`src/rtl/tomasulo_pkg.sv`:
```
// Shared CDB scheduling types and default sizes for the scheduler,
// the reservation stations and the CDB driver.
package tomasulo_pkg;

    localparam int M_DEF     = 4;
    localparam int L_DEF     = 4;
    localparam int LAT_W_DEF = $clog2(L_DEF + 1);
    localparam int IDX_W_DEF = (M_DEF > 1) ? $clog2(M_DEF) : 1;

    // Sized L+1 so a station can test sch_r[its_latency] without an offset.
    typedef logic [L_DEF:0] sch_t;

    typedef struct packed {
        logic                 booked;
        logic [IDX_W_DEF-1:0] owner;
    } cdb_slot_t;

endpackage

```
`src/rtl/tomasulo_cdb_sched_if.sv`:
```
// Station-facing bus of the CDB slot scheduler: requests and latencies in,
// grant, booking vector, CDB mux select and conflict count out.
interface tomasulo_cdb_sched_if
    import tomasulo_pkg::*;
#(
    parameter int M     = M_DEF,
    parameter int L     = L_DEF,
    parameter int LAT_W = $clog2(L + 1)
);
    logic [M-1:0]            req;
    logic [M-1:0][LAT_W-1:0] req_lat;
    logic [M-1:0]            gnt;
    logic [L:0]              sch_r;
    logic                    cdb_sel_vld;
    logic [M-1:0]            cdb_sel;
    logic [15:0]             conflict_cnt_r;

    modport master (
        output req, req_lat,
        input  gnt, sch_r, cdb_sel_vld, cdb_sel, conflict_cnt_r
    );

    modport slave (
        input  req, req_lat,
        output gnt, sch_r, cdb_sel_vld, cdb_sel, conflict_cnt_r
    );
endinterface

```
`src/rtl/tomasulo_rr_arb.sv`:
```
// Generic N-way round-robin arbiter: one-hot grant to the first eligible
// requester at or after the pointer; the pointer moves past the winner on adv.
module tomasulo_rr_arb #(
    parameter int N = 4
) (
    input  logic         clk,
    input  logic         rst,
    input  logic [N-1:0] elig,
    input  logic         adv,
    output logic [N-1:0] gnt
);
    localparam int PTR_W = (N > 1) ? $clog2(N) : 1;

    logic [PTR_W-1:0] ptr_q, ptr_d;
    logic [PTR_W-1:0] pos, win;
    logic [PTR_W:0]   sum;
    logic [2*N-1:0]   dbl;
    logic [N-1:0]     rot;
    logic             found;

    // NOTE: every output gets a default before any conditional write, so no latch is inferred.
    always_comb begin
        dbl   = {elig, elig} >> ptr_q;
        rot   = dbl[N-1:0];
        found = |rot;
        pos   = '0;
        for (int i = N - 1; i >= 0; i--) begin
            if (rot[i]) pos = PTR_W'(i);
        end
        sum = {1'b0, ptr_q} + {1'b0, pos};
        if (sum >= (PTR_W + 1)'(N)) sum = sum - (PTR_W + 1)'(N);
        win = sum[PTR_W-1:0];
        gnt = '0;
        if (found) gnt[win] = 1'b1;
    end

    // Kept apart from the grant logic so adv (derived from gnt) forms no loop.
    always_comb begin
        ptr_d = ptr_q;
        if (adv && found) ptr_d = (win == PTR_W'(N - 1)) ? '0 : win + 1'b1;
    end

    // NOTE: state registers use non-blocking assignments so all flops update together.
    always_ff @(posedge clk or negedge rst) begin
        if (!rst) ptr_q <= '0;
        else      ptr_q <= ptr_d;
    end
endmodule

```
`src/rtl/tomasulo_cdb_sched.sv`:
```
// CDB slot scheduler: books a future CDB slot per grant, tracks slot owners
// to drive the CDB result-mux select, and counts refused-request cycles.
module tomasulo_cdb_sched
    import tomasulo_pkg::*;
#(
    parameter int M     = M_DEF,
    parameter int L     = L_DEF,
    parameter int LAT_W = $clog2(L + 1)
) (
    input logic                 clk,
    input logic                 rst,
    tomasulo_cdb_sched_if.slave bus
);
    localparam int IDX_W = (M > 1) ? $clog2(M) : 1;

    logic [L:0]             sch_q, sch_d;
    logic [L:0][IDX_W-1:0]  owner_q, owner_d;
    logic [15:0]            cnt_q, cnt_d;
    logic [M-1:0]           lat_ok, slot_busy, elig, gnt;
    logic                   any_gnt, book;
    logic [IDX_W-1:0]       gnt_idx;
    logic [LAT_W-1:0]       gnt_lat;

    always_comb begin
        for (int i = 0; i < M; i++) begin
            lat_ok[i]    = (bus.req_lat[i] != '0) && (bus.req_lat[i] <= LAT_W'(L));
            slot_busy[i] = 1'b0;
            for (int k = 1; k <= L; k++) begin
                if (bus.req_lat[i] == LAT_W'(k)) slot_busy[i] = sch_q[k];
            end
            elig[i] = bus.req[i] && lat_ok[i] && !slot_busy[i];
        end
    end

    tomasulo_rr_arb #(.N(M)) u_arb (
        .clk  (clk),
        .rst  (rst),
        .elig (elig),
        .adv  (any_gnt),
        .gnt  (gnt)
    );

    assign any_gnt = |gnt;

    always_comb begin
        gnt_idx = '0;
        gnt_lat = '0;
        for (int i = 0; i < M; i++) begin
            if (gnt[i]) begin
                gnt_idx = IDX_W'(i);
                gnt_lat = bus.req_lat[i];
            end
        end
    end

    // Slot k+1 moves to slot k; a latency-n grant lands in slot n-1 after the move.
    always_comb begin
        sch_d   = '0;
        owner_d = '0;
        book    = 1'b0;
        for (int k = 0; k < L; k++) begin
            book       = any_gnt && (gnt_lat == LAT_W'(k + 1));
            sch_d[k]   = sch_q[k + 1] | book;
            owner_d[k] = book ? gnt_idx : owner_q[k + 1];
        end
        // Illegal latencies are never eligible, so they cannot count as refusals.
        cnt_d = cnt_q;
        if (|(bus.req & lat_ok & slot_busy) && cnt_q != 16'hFFFF) cnt_d = cnt_q + 16'd1;
    end

    // NOTE: the ownership array is reset too, so cdb_sel never shows a stale owner after reset.
    always_ff @(posedge clk or negedge rst) begin
        if (!rst) begin
            sch_q   <= '0;
            owner_q <= '0;
            cnt_q   <= '0;
        end else begin
            sch_q   <= sch_d;
            owner_q <= owner_d;
            cnt_q   <= cnt_d;
        end
    end

    assign bus.gnt            = gnt;
    assign bus.sch_r          = sch_q;
    assign bus.cdb_sel_vld    = sch_q[0];
    assign bus.cdb_sel        = sch_q[0] ? (M'(1) << owner_q[0]) : '0;
    assign bus.conflict_cnt_r = cnt_q;

    always @(posedge clk) begin
        if (rst) begin
            for (int i = 0; i < M; i++) begin
                assert (!bus.req[i] || lat_ok[i])
                    else $warning("station %0d requested with out-of-range req_lat %0d", i, bus.req_lat[i]);
            end
        end
    end
endmodule

```
`src/flat_wrapper.sv`:
```
// flat-port wrapper written by rule: the top's interface ports become plain ports
module tomasulo_cdb_sched_flat import tomasulo_pkg::*;
#(
    parameter int M     = M_DEF,
    parameter int L     = L_DEF,
    parameter int LAT_W = $clog2(L + 1)
)
  (clk, rst, bus_req, bus_req_lat, bus_gnt, bus_sch_r, bus_cdb_sel_vld, bus_cdb_sel, bus_conflict_cnt_r);
  tomasulo_cdb_sched_if #(.M(M), .L(L), .LAT_W(LAT_W)) bus_i ();
  input logic clk;
  input logic rst;
  input wire logic [$bits(bus_i.req)-1:0] bus_req;
  input wire logic [$bits(bus_i.req_lat)-1:0] bus_req_lat;
  output wire logic [$bits(bus_i.gnt)-1:0] bus_gnt;
  output wire logic [$bits(bus_i.sch_r)-1:0] bus_sch_r;
  output wire logic [$bits(bus_i.cdb_sel_vld)-1:0] bus_cdb_sel_vld;
  output wire logic [$bits(bus_i.cdb_sel)-1:0] bus_cdb_sel;
  output wire logic [$bits(bus_i.conflict_cnt_r)-1:0] bus_conflict_cnt_r;
  assign bus_i.req = bus_req;
  assign bus_i.req_lat = bus_req_lat;
  assign bus_gnt = bus_i.gnt;
  assign bus_sch_r = bus_i.sch_r;
  assign bus_cdb_sel_vld = bus_i.cdb_sel_vld;
  assign bus_cdb_sel = bus_i.cdb_sel;
  assign bus_conflict_cnt_r = bus_i.conflict_cnt_r;
  tomasulo_cdb_sched #(.M(M), .L(L), .LAT_W(LAT_W)) u_core (.clk(clk), .rst(rst), .bus(bus_i));
endmodule
```
`config.mk`:
```
export PLATFORM = ihp-sg13g2
export DESIGN_NAME = tomasulo_cdb_sched_flat
export DESIGN_NICKNAME = d
export VERILOG_FILES = /design/src/rtl/tomasulo_pkg.sv /design/src/rtl/tomasulo_cdb_sched_if.sv /design/src/rtl/tomasulo_rr_arb.sv /design/src/rtl/tomasulo_cdb_sched.sv /design/src/flat_wrapper.sv
export SDC_FILE = /design/constraint.sdc
export NUM_CORES = 1
export LEC_CHECK = 0
export ABC_CLOCK_PERIOD_IN_PS = 2240
export CAP_MARGIN = 20
export CORE_UTILIZATION = 62
export CTS_CLUSTER_DIAMETER = 80
export CTS_CLUSTER_SIZE = 7
export DETAILED_ROUTE_END_ITERATION = 7
export DONT_BUFFER_PORTS = 1
export GPL_TIMING_DRIVEN = 1
export PLACE_DENSITY = 0.81
export SETUP_SLACK_MARGIN = 0.5
export SLEW_MARGIN = 25
export SYNTH_ARGS = -nofsm -noshare
export SYNTH_HDL_FRONTEND = slang
export SYNTH_SLANG_ARGS = --single-unit
```
`constraint.sdc`:
```
create_clock -name clk -period 2.24 [get_ports clk]
set_clock_uncertainty 0.1 [all_clocks]
set_input_delay 0.224 -clock clk [delete_from_list [all_inputs] [get_ports clk]]
set_output_delay 0.224 -clock clk [all_outputs]
set_load 0.01 [all_outputs]
```
==> metrics list, run 1 <==
- Run status: finished with violations
- The checks that failed: max-fanout violations.
- Dividing the detail-routed wire length by the instance count gives 28.27 µm.
- Total power divided by cell area: 456.2 nW/µm²
- Net count after synthesis: 231
- For the worst setup path, the data arrival time is 1.83 ns.
- Once placement finished, the instance area stood at 3300 µm².
- Slew at the pin with the worst max-slew slack: 0.3187 ns
- The final layout contains routed wiring with a total length of 7.124 mm.
- Input and output buffers added on the ports amount to 0.
* Area growth from synthesis to final layout: 12.75%
- Dividing the final minimum period by the clock period gives 81.89%.
- Worst-path clk slew: 0.04 ns
- Maximum achievable frequency: 545.2 MHz
- The design received a total of 0 well taps at floorplan.
* Post-synth design cell area: 3288 µm²
- After routing, the total negative slack on setup checks comes to 0 ns.
* Number of clock sinks seen by CTS: 30
* Min-Delay Startpoint: bus_req_lat[5]
* Die Wd: 107.8 µm
* Number of top-level pins: 48
- Remaining number of nets flagged by the antenna check after routing: 0
* Pin count of the biggest net entering global routing: 31
* Average cell area after synthesis: 15.44 µm²
* Hold violation total from the final report: 0
* TritonCTS clock tree: done
* Slew Limit Fails: 0
- First-pass iteration count of the detailed router: 4
- The synthesized design contains 30 register bits.
* Final layout net count: 270
- The portion of synthesized area spent on multiplexers is 6.072%.
- Cell occurring most often along the worst timing path: a22oi_1
- Detailed-route DRC error count: 0
* Shortest clock period the worst path allows after layout: 1.834 ns
- Area of the core: 4932 µm²
- For this run, the number of Yosys warnings is 1.
* Xor-xnor portion of the synthesized cell area: 5.299%
- The clock passes through at most 2 buffers.
- In this run the critical register-to-register path is captured at u_core.owner_q[1]$_DFF_PN0_.
- The tightest hold path in the finished design has a slack of 0.07453 ns.
* Reg2Reg Depth: 10
- For the worst-skew pair, the clock arrives at the later sink with an insertion delay of 0.21 ns.
* CP Capture Type: flop
- The analysis attributes to cell leakage a power of 0.09446 µW.
- Final setup violation count: 0
- In this run the worst path has a maximum fanout of 7.
* Starting utilization of the core area: 66.67%
- In this run the clock root is driven by a buf_4.
* Row cnt: 18
- Pins over their fanout limit: 3
* GR Util All Layers: 8.407%
- Dividing the detail-routed via count by the number of cells gives 7.040.
- Number of levels in the clock H-tree: 3
* Area occupied by registers: 1475 µm²
- Critical Setup Path Class: flop to flop
* First-pass GRT wire length: 10.56 mm
- Across all layers, the routed design uses 1774 vias.
- Of the cells placed in the final design, the portion with a size suffix greater than 1 is 11.51%.
- Initial detailed-routing violation count: 181
- Detailed placement finished with a half-perimeter wire length of 5.121 mm.
- Die Footprint: 11630 µm²
* Number of antenna violations at the first check in global routing: 0
* Via count of the first global-routing pass: 1579
- Number of cells produced by synthesis: 213
* Cell chain of the critical path: nor2_1, a22oi_1, buf_1, nand2_1, a221oi_1, a22oi_1, o21ai_1, a21o_1, nand3_1, mux2_1
* Worst IR drop on VDD: 4.331 mV
- Headroom to the max-slew limit: 87.29%
- Depth of the worst hold-timing path: 2
* Count of antenna diodes in the layout: 0
- Synth cell types: 28
- The congestion estimate from routability-driven global placement came to 0.4904.
- Data on the critical path is required at its endpoint by 2.23 ns.
- For this run, the slowest stage of the critical path takes 0.24 ns.
* Setup repair after global routing missed its margin: true
* Worst r2r src: u_core.bus.sch_r[1]$_DFF_PN0_
- Slowest CP cell: dfrbpq_2
- Share of synthesized area occupied by flip-flops and latches: 44.71%
* Worst Hold End: u_core.owner_q[6]$_DFF_PN0_
- Total area of multi-input combinational cells: 1747 µm²
* Critical path startpoint category: flop
- Clock buffer count from CTS: 9
* Setup slack of the worst register-to-register path: 0.41 ns
* Synthesized-area fraction occupied by ao, oa, aoi and oai cells: 15.93%
- Summed over all layers, the global routing overflow is 0.
- The filler cells instantiated in the layout total 226.
- Final std cell area, no fill: 3707 µm²
- Largest family of logic cells by synthesized area: simple AND/OR/NAND/NOR gates
- Fraction of the mapped netlist area in simple logic gates: 24.73%
* Max-cap violations: 0
- In this run the vertical extent of the chip is 107.8 µm.
- The worst hold path belongs to the class primary input to flop.
[worst max path at each step]
stage	start	end	slack [ns]
after floorplan	u_core.bus.sch_r[2]$_DFF_PN0_	u_core.owner_q[0]$_DFF_PN0_	0.61
after global placement	u_core.bus.sch_r[2]$_DFF_PN0_	u_core.owner_q[0]$_DFF_PN0_	0.47
after detailed placement	u_core.bus.sch_r[2]$_DFF_PN0_	u_core.owner_q[1]$_DFF_PN0_	0.38
after CTS	u_core.bus.sch_r[1]$_DFF_PN0_	u_core.owner_q[4]$_DFF_PN0_	0.50
after global routing	u_core.bus.sch_r[1]$_DFF_PN0_	u_core.owner_q[1]$_DFF_PN0_	0.29
final	u_core.bus.sch_r[1]$_DFF_PN0_	u_core.owner_q[1]$_DFF_PN0_	0.41
[flip-flops by register name (all words and copies together), names as in the netlist]
name                       cells
u_core.bus.conflict_cnt_r     16
u_core.bus.sch_r               4
u_core.owner_q                 8
u_core.u_arb.ptr_q             2
[logic make-up after synthesis]
kind of cell              Yosys count
xor gates and xnor gates           12
AOI/OAI and AO/OA                  49
muxes                              11
DFF                                30
and+or+nand+nor                    93
buffers and inverters              17
other                               1
[through the flow]
step                      total power, µW  utilization [%]  worst slack, ns  instances
after floorplan                      1268                -           0.6118        213
after global placement               1346            66.92           0.4678        215
after detailed placement             1363            66.92           0.3761        215
after CTS                            1655            71.93           0.4996        237
after global routing                 1771            75.17           0.2919        252
final                                1691            75.17           0.4056        252
[cells in the final DEF, fill, tap and decap left out, types with 11 or more instances in the layout]
| master | count |
|---|---|
| inv_1 | 16 |
| nand2_1 | 17 |
| nor2_1 | 19 |
| a22oi_1 | 17 |
| dfrbpq_1 | 27 |
| a21oi_1 | 11 |
| nor2b_1 | 11 |
| mux2_1 | 11 |
| buf_1 | 24 |
[metal layers]
layer   track usage [%]  part of all wire, %  routed length, µm
Metal2            22.83                   53               3808
Metal3            11.89                   39               2779
Metal4           0.2965                  7.2                512
Metal5                0                 0.32                 23
[worst max-delay path, delay by kind of cell (launching register included)]
family / cells / cell delay (ns)
AOI/OAI and AO/OA: 5 / 0.78
and+or+nand+nor: 3 / 0.28
DFF: 1 / 0.24
muxes: 1 / 0.18
buffers and inverters: 1 / 0.12
[where the power goes]
group | internal (µW) | switching, µW
logic | 185 | 214
registers | 899 | 121
clock network | 149 | 122
total | 1230 | 457
[synthesized netlist by cell type, drive strengths merged]
cell type,count,area [µm²]
tielo,1,7.258
xnor2,8,116.1
nor2b,14,127.0
a21o,6,76.20
xor2,4,58.06
and4,1,14.52
o21ai,9,81.65
nor3,10,97.98
or2,3,27.22
nand2b,6,54.43
dfrbpq,30,1470
nand2,17,123.4
inv,14,76.20
mux2,11,199.6
nor2,20,145.2
nand4,3,32.66
a221oi,2,29.03
or3,3,38.10
and3,1,12.70
nand3,6,54.43
and2,7,63.50
a22oi,17,184.4
a21oi,15,152.4
nor4,2,21.77
buf,3,23.59
[what timing repair did]
item                                    4_1_cts  5_1_grt
gates resized for setup                       7        7
setup buffers                                11       12
hold buffers                                  0        3
endpoints found under the setup margin       20       21
endpoints found under the hold margin         0       12
pin swaps                                    10       14
[cell type report]
type / instances / share of cell area, %
clock inverters: 2 / 0.2937
clock buffers: 9 / 3.524
multi-input cells: 165 / 47.14
tie cells: 1 / 0.1958
repair buffers: 31 / 7.000
flip-flops and latches: 30 / 39.79
inverters: 14 / 2.056
(Power assumes the default switching activity.)
==> inputs of run 2 (changes only) <==
ABC_CLOCK_PERIOD_IN_PS = 1620   (was 2240)
CORE_UTILIZATION = 56   (was 62)
PLACE_DENSITY = 0.77   (was 0.81)
clock period = 1.62 ns   (was 2.24 ns; I/O delays follow)
==> run 2 against run 1 <==
Net effect: the run ends with negative setup slack unresolved; largest power group unchanged; non-clock buffer count increased by 58; critical endpoint is now u_core.bus.sch_r[2]$_DFF_PN0_; sequential share of layout area decreased by 5.9 points; combinational power increased by 120%.
==> metrics list, run 2 (same netlist as run 1, synthesis figures left out) <==
- In this run, flip-flops and latches consume 51.4% of the power.
- Top library cells by usage in the layout, fill and taps aside: buf_1, dfrbpq_1, buf_2
- Starting utilization of the core area: 59.98%
- The first global-routing pass estimated 12.54 mm of wire.
* Slowest Stage Delay on Critical Path: 0.23 ns
- 0 antenna diodes ended up in the layout.
- Wires add up to 9.061 mm.
* Type of the tightest min-delay check: primary input to flop
* Number of antenna violations at the first check in global routing: 0
- Static timing analysis puts the maximum clock frequency at 537.6 MHz.
* Largest fanout of any net on the critical path: 7
- Number of top-level pins: 48
* Number of flip-flops in the largest register: 16
* Non-Filler Instances: 314
- First-pass iteration count of the detailed router: 4
* Net switching power of the design: 779.1 µW
* Violated checks: negative setup slack
- Power spread over the standard cell area amounts to 609.2 nW/µm².
- Shortest clock period the worst path allows after layout: 1.860 ns
* Clock network latency to the later pin of the worst-skew pair: 0.22 ns
* Required @ worst endpoint: 1.62 ns
- After clock tree synthesis, the clock-pin slew on the worst setup and hold paths is 0.04 ns.
* Leading cell type in the layout, fill and taps excluded: buf_1
- After floorplanning, the core was sized to cover 5481 µm².
- The number of max-fanout violations in the final report is 0.
* Hold violation total from the final report: 0
- Combinational group share of total power: 32.6%
- After detailed routing, the Metal4 layer carries 899 µm of wire.
- Pin count of the biggest net entering global routing: 31
- The detail route stage leaves a number of antenna-violating nets equal to 0.
* Leakage: 0.1050 µW
* Number of stages on the worst setup path: 11
- In this run the horizontal extent of the chip is 111.6 µm.
- Max-cap violations: 0
* Tap Cells: 0
* GR Util All Layers: 9.118%
* Detailed-route DRC error count: 0
- The number of slew-limit violations in the final report is 0.
- The worst pin sits at a relative slew slack of 89.55%.
* Number of filler instances in the final layout: 196
* Area growth from synthesis to final layout: 33.55%
- The wire-length estimate of the detail-placed layout is 5.634 mm.
- Total congestion overflow after global routing: 0
- Kind of cell with the highest combined delay on the critical path: compound AO/OA/AOI/OAI gates
- CP Capture Type: flop
- Total length of routed Metal3 wires: 3.472 mm
- The clock passes through at most 2 buffers.
* Final critical-path setup slack: -0.2400 ns
* Cell chain of the critical path: nor2_1, a22oi_1, a21oi_2, o21ai_1, a22oi_1, buf_1, o21ai_1, a21oi_1, nor3_2, buf_1, or2_1
* Reg2Reg Depth: 11
* Wire length per cell: 28.86 µm
- In this run the clock root is driven by a buf_4.
* Post-place setup slack: -0.06917 ns
* Total number of vias: 2130
- The clock network burns 16.0% of the power.
* Port bufs: 0
* Run status: finished with violations
- At the worst endpoint, the arrival time is 1.86 ns.
* Worst IR drop on VDD: 6.956 mV
- Buffers & Inverters on Critical Path: 2
- At the end of routability-driven placement, the weighted congestion stood at 0.4978.
- Initial detailed-routing violation count: 279
- Final layout net count: 328
- Switching power as a share of total power: 29.13%
* Design internal power: 1896 µW
- Number of levels in the clock H-tree: 3
- After layout, the worst path uses 114.8% of the clock period.
- Setup repair after global routing missed its margin: true
- Clock buffer count from CTS: 9
- The detailed router put a total of 4.654 mm of wire on Metal2.
- Placed cell count: 241
- In this run the vertical extent of the chip is 111.6 µm.
* Setup slack of the worst register-to-register path: -0.24 ns
- Row cnt: 19
- Critical path origin: u_core.bus.sch_r[2]$_DFF_PN0_
- Power comes to 2675 µW.
- Worst r2r src: u_core.bus.sch_r[2]$_DFF_PN0_
* Slew at the pin with the worst max-slew slack: 0.2620 ns
- CTS saw 30 sinks.
- Setup violations remaining at the end of the flow were counted as 32.
- Critical Setup Path Class: flop to flop
* Slowest CP cell: dfrbpq_2
- Cells fill 80.11% of the core in the end.
- Critical path endpoint: u_core.bus.sch_r[2]$_DFF_PN0_
- TritonCTS clock tree: done
- Critical path startpoint category: flop
* Vias per Instance: 6.783
* Critical R2R Capture: u_core.bus.sch_r[2]$_DFF_PN0_
- Die Footprint: 12460 µm²
- The via count of the first global-routing pass came to 1922.
* Hold slack: 0.01572 ns
- Cells with a size suffix above 1 make up 26.11% of the layout.
-- run 2: changes by cell type in the layout (fill, tap and decap cells not counted), moves of 6 or more --
cell	previous run	this run
a21oi_2	4	10
a21oi_1	11	5
nand2_2	0	7
nand2_1	17	10
dfrbpq_1	27	19
buf_2	4	18
buf_1	24	68
dfrbpq_2	3	11
-- run 2: power by group through the flow --
| stage | logic (µW) | registers (µW) | clock network (µW) |
|---|---|---|---|
| 2_1_floorplan | 401 | 1380 | 0 |
| 3_3_place_gp | 573 | 1370 | 0 |
| 3_5_place_dp | 592 | 1380 | 0 |
| 4_1_cts | 717 | 1370 | 428 |
| 5_1_grt | 934 | 1390 | 470 |
| 6_report | 872 | 1380 | 427 |
-- run 2: cell type report --
| cell class | instances | area (µm²) | share of cell area, % |
|---|---|---|---|
| clock inverter | 2 | 10.89 | 0.2479 |
| sequential | 30 | 1490 | 33.93 |
| timing repair buffer | 89 | 778.4 | 17.73 |
| tie | 1 | 7.258 | 0.1653 |
| multi-input combinational | 165 | 1865 | 42.48 |
| clock buffer | 13 | 159.7 | 3.636 |
| inverter | 14 | 79.83 | 1.818 |
-- run 2: stage by stage --
stage | instance area (µm²) | setup TNS, ns
after floorplan | 3366 | 0
after global placement | 3569 | -0.07327
after global routing | 4391 | -6.801
after detailed placement | 3569 | -0.3647
final | 4391 | -3.579
after CTS | 4102 | -0.4534
-- run 2: worst register-to-register path, stage delays in order, from the launching register on --
cell and delay [ns]:
dfrbpq_2 0.23, nor2_1 0.06, a22oi_1 0.20, a21oi_2 0.14, o21ai_1 0.12, a22oi_1 0.16, buf_1 0.12, o21ai_1 0.13
a21oi_1 0.12, nor3_2 0.16, buf_1 0.13, or2_1 0.09
-- run 2: worst min path at each step --
stage,end,depth (start not counted),slack [ns],startpoint
global placement,u_core.bus.conflict_cnt_r[15]$_DFFE_PN0P_,0,0.18,rst
CTS,u_core.bus.sch_r[3]$_DFF_PN0_,2,0.01,bus_req_lat[8]
global route,u_core.bus.sch_r[3]$_DFF_PN0_,2,0.02,bus_req_lat[8]
floorplan,u_core.bus.conflict_cnt_r[0]$_DFFE_PN0P_,0,0.16,rst
finish,u_core.bus.sch_r[3]$_DFF_PN0_,2,0.02,bus_req_lat[5]
detailed placement,u_core.bus.conflict_cnt_r[14]$_DFFE_PN0P_,0,0.17,rst
-- run 2: timing repair --
| item | CTS | global route |
|---|---|---|
| hold endpoints to repair | 31 | 0 |
| cloned | 0 | 0 |
| endpoints found under the setup margin | 34 | 35 |
| hold buffers | 2 | 0 |
| pin swaps | 27 | 10 |
| setup buffers | 29 | 22 |
| gates resized for setup | 31 | 23 |
-- run 2: per-layer routing --
metal / vias up / global-route usage [%] / part of all wire, %
Metal1: 967 / - / -
Metal2: 985 / 24.62 / 51
Metal3: 176 / 12.86 / 38
Metal4: 2 / 0.5395 / 9.9
Metal5: - / 0 / 0.40
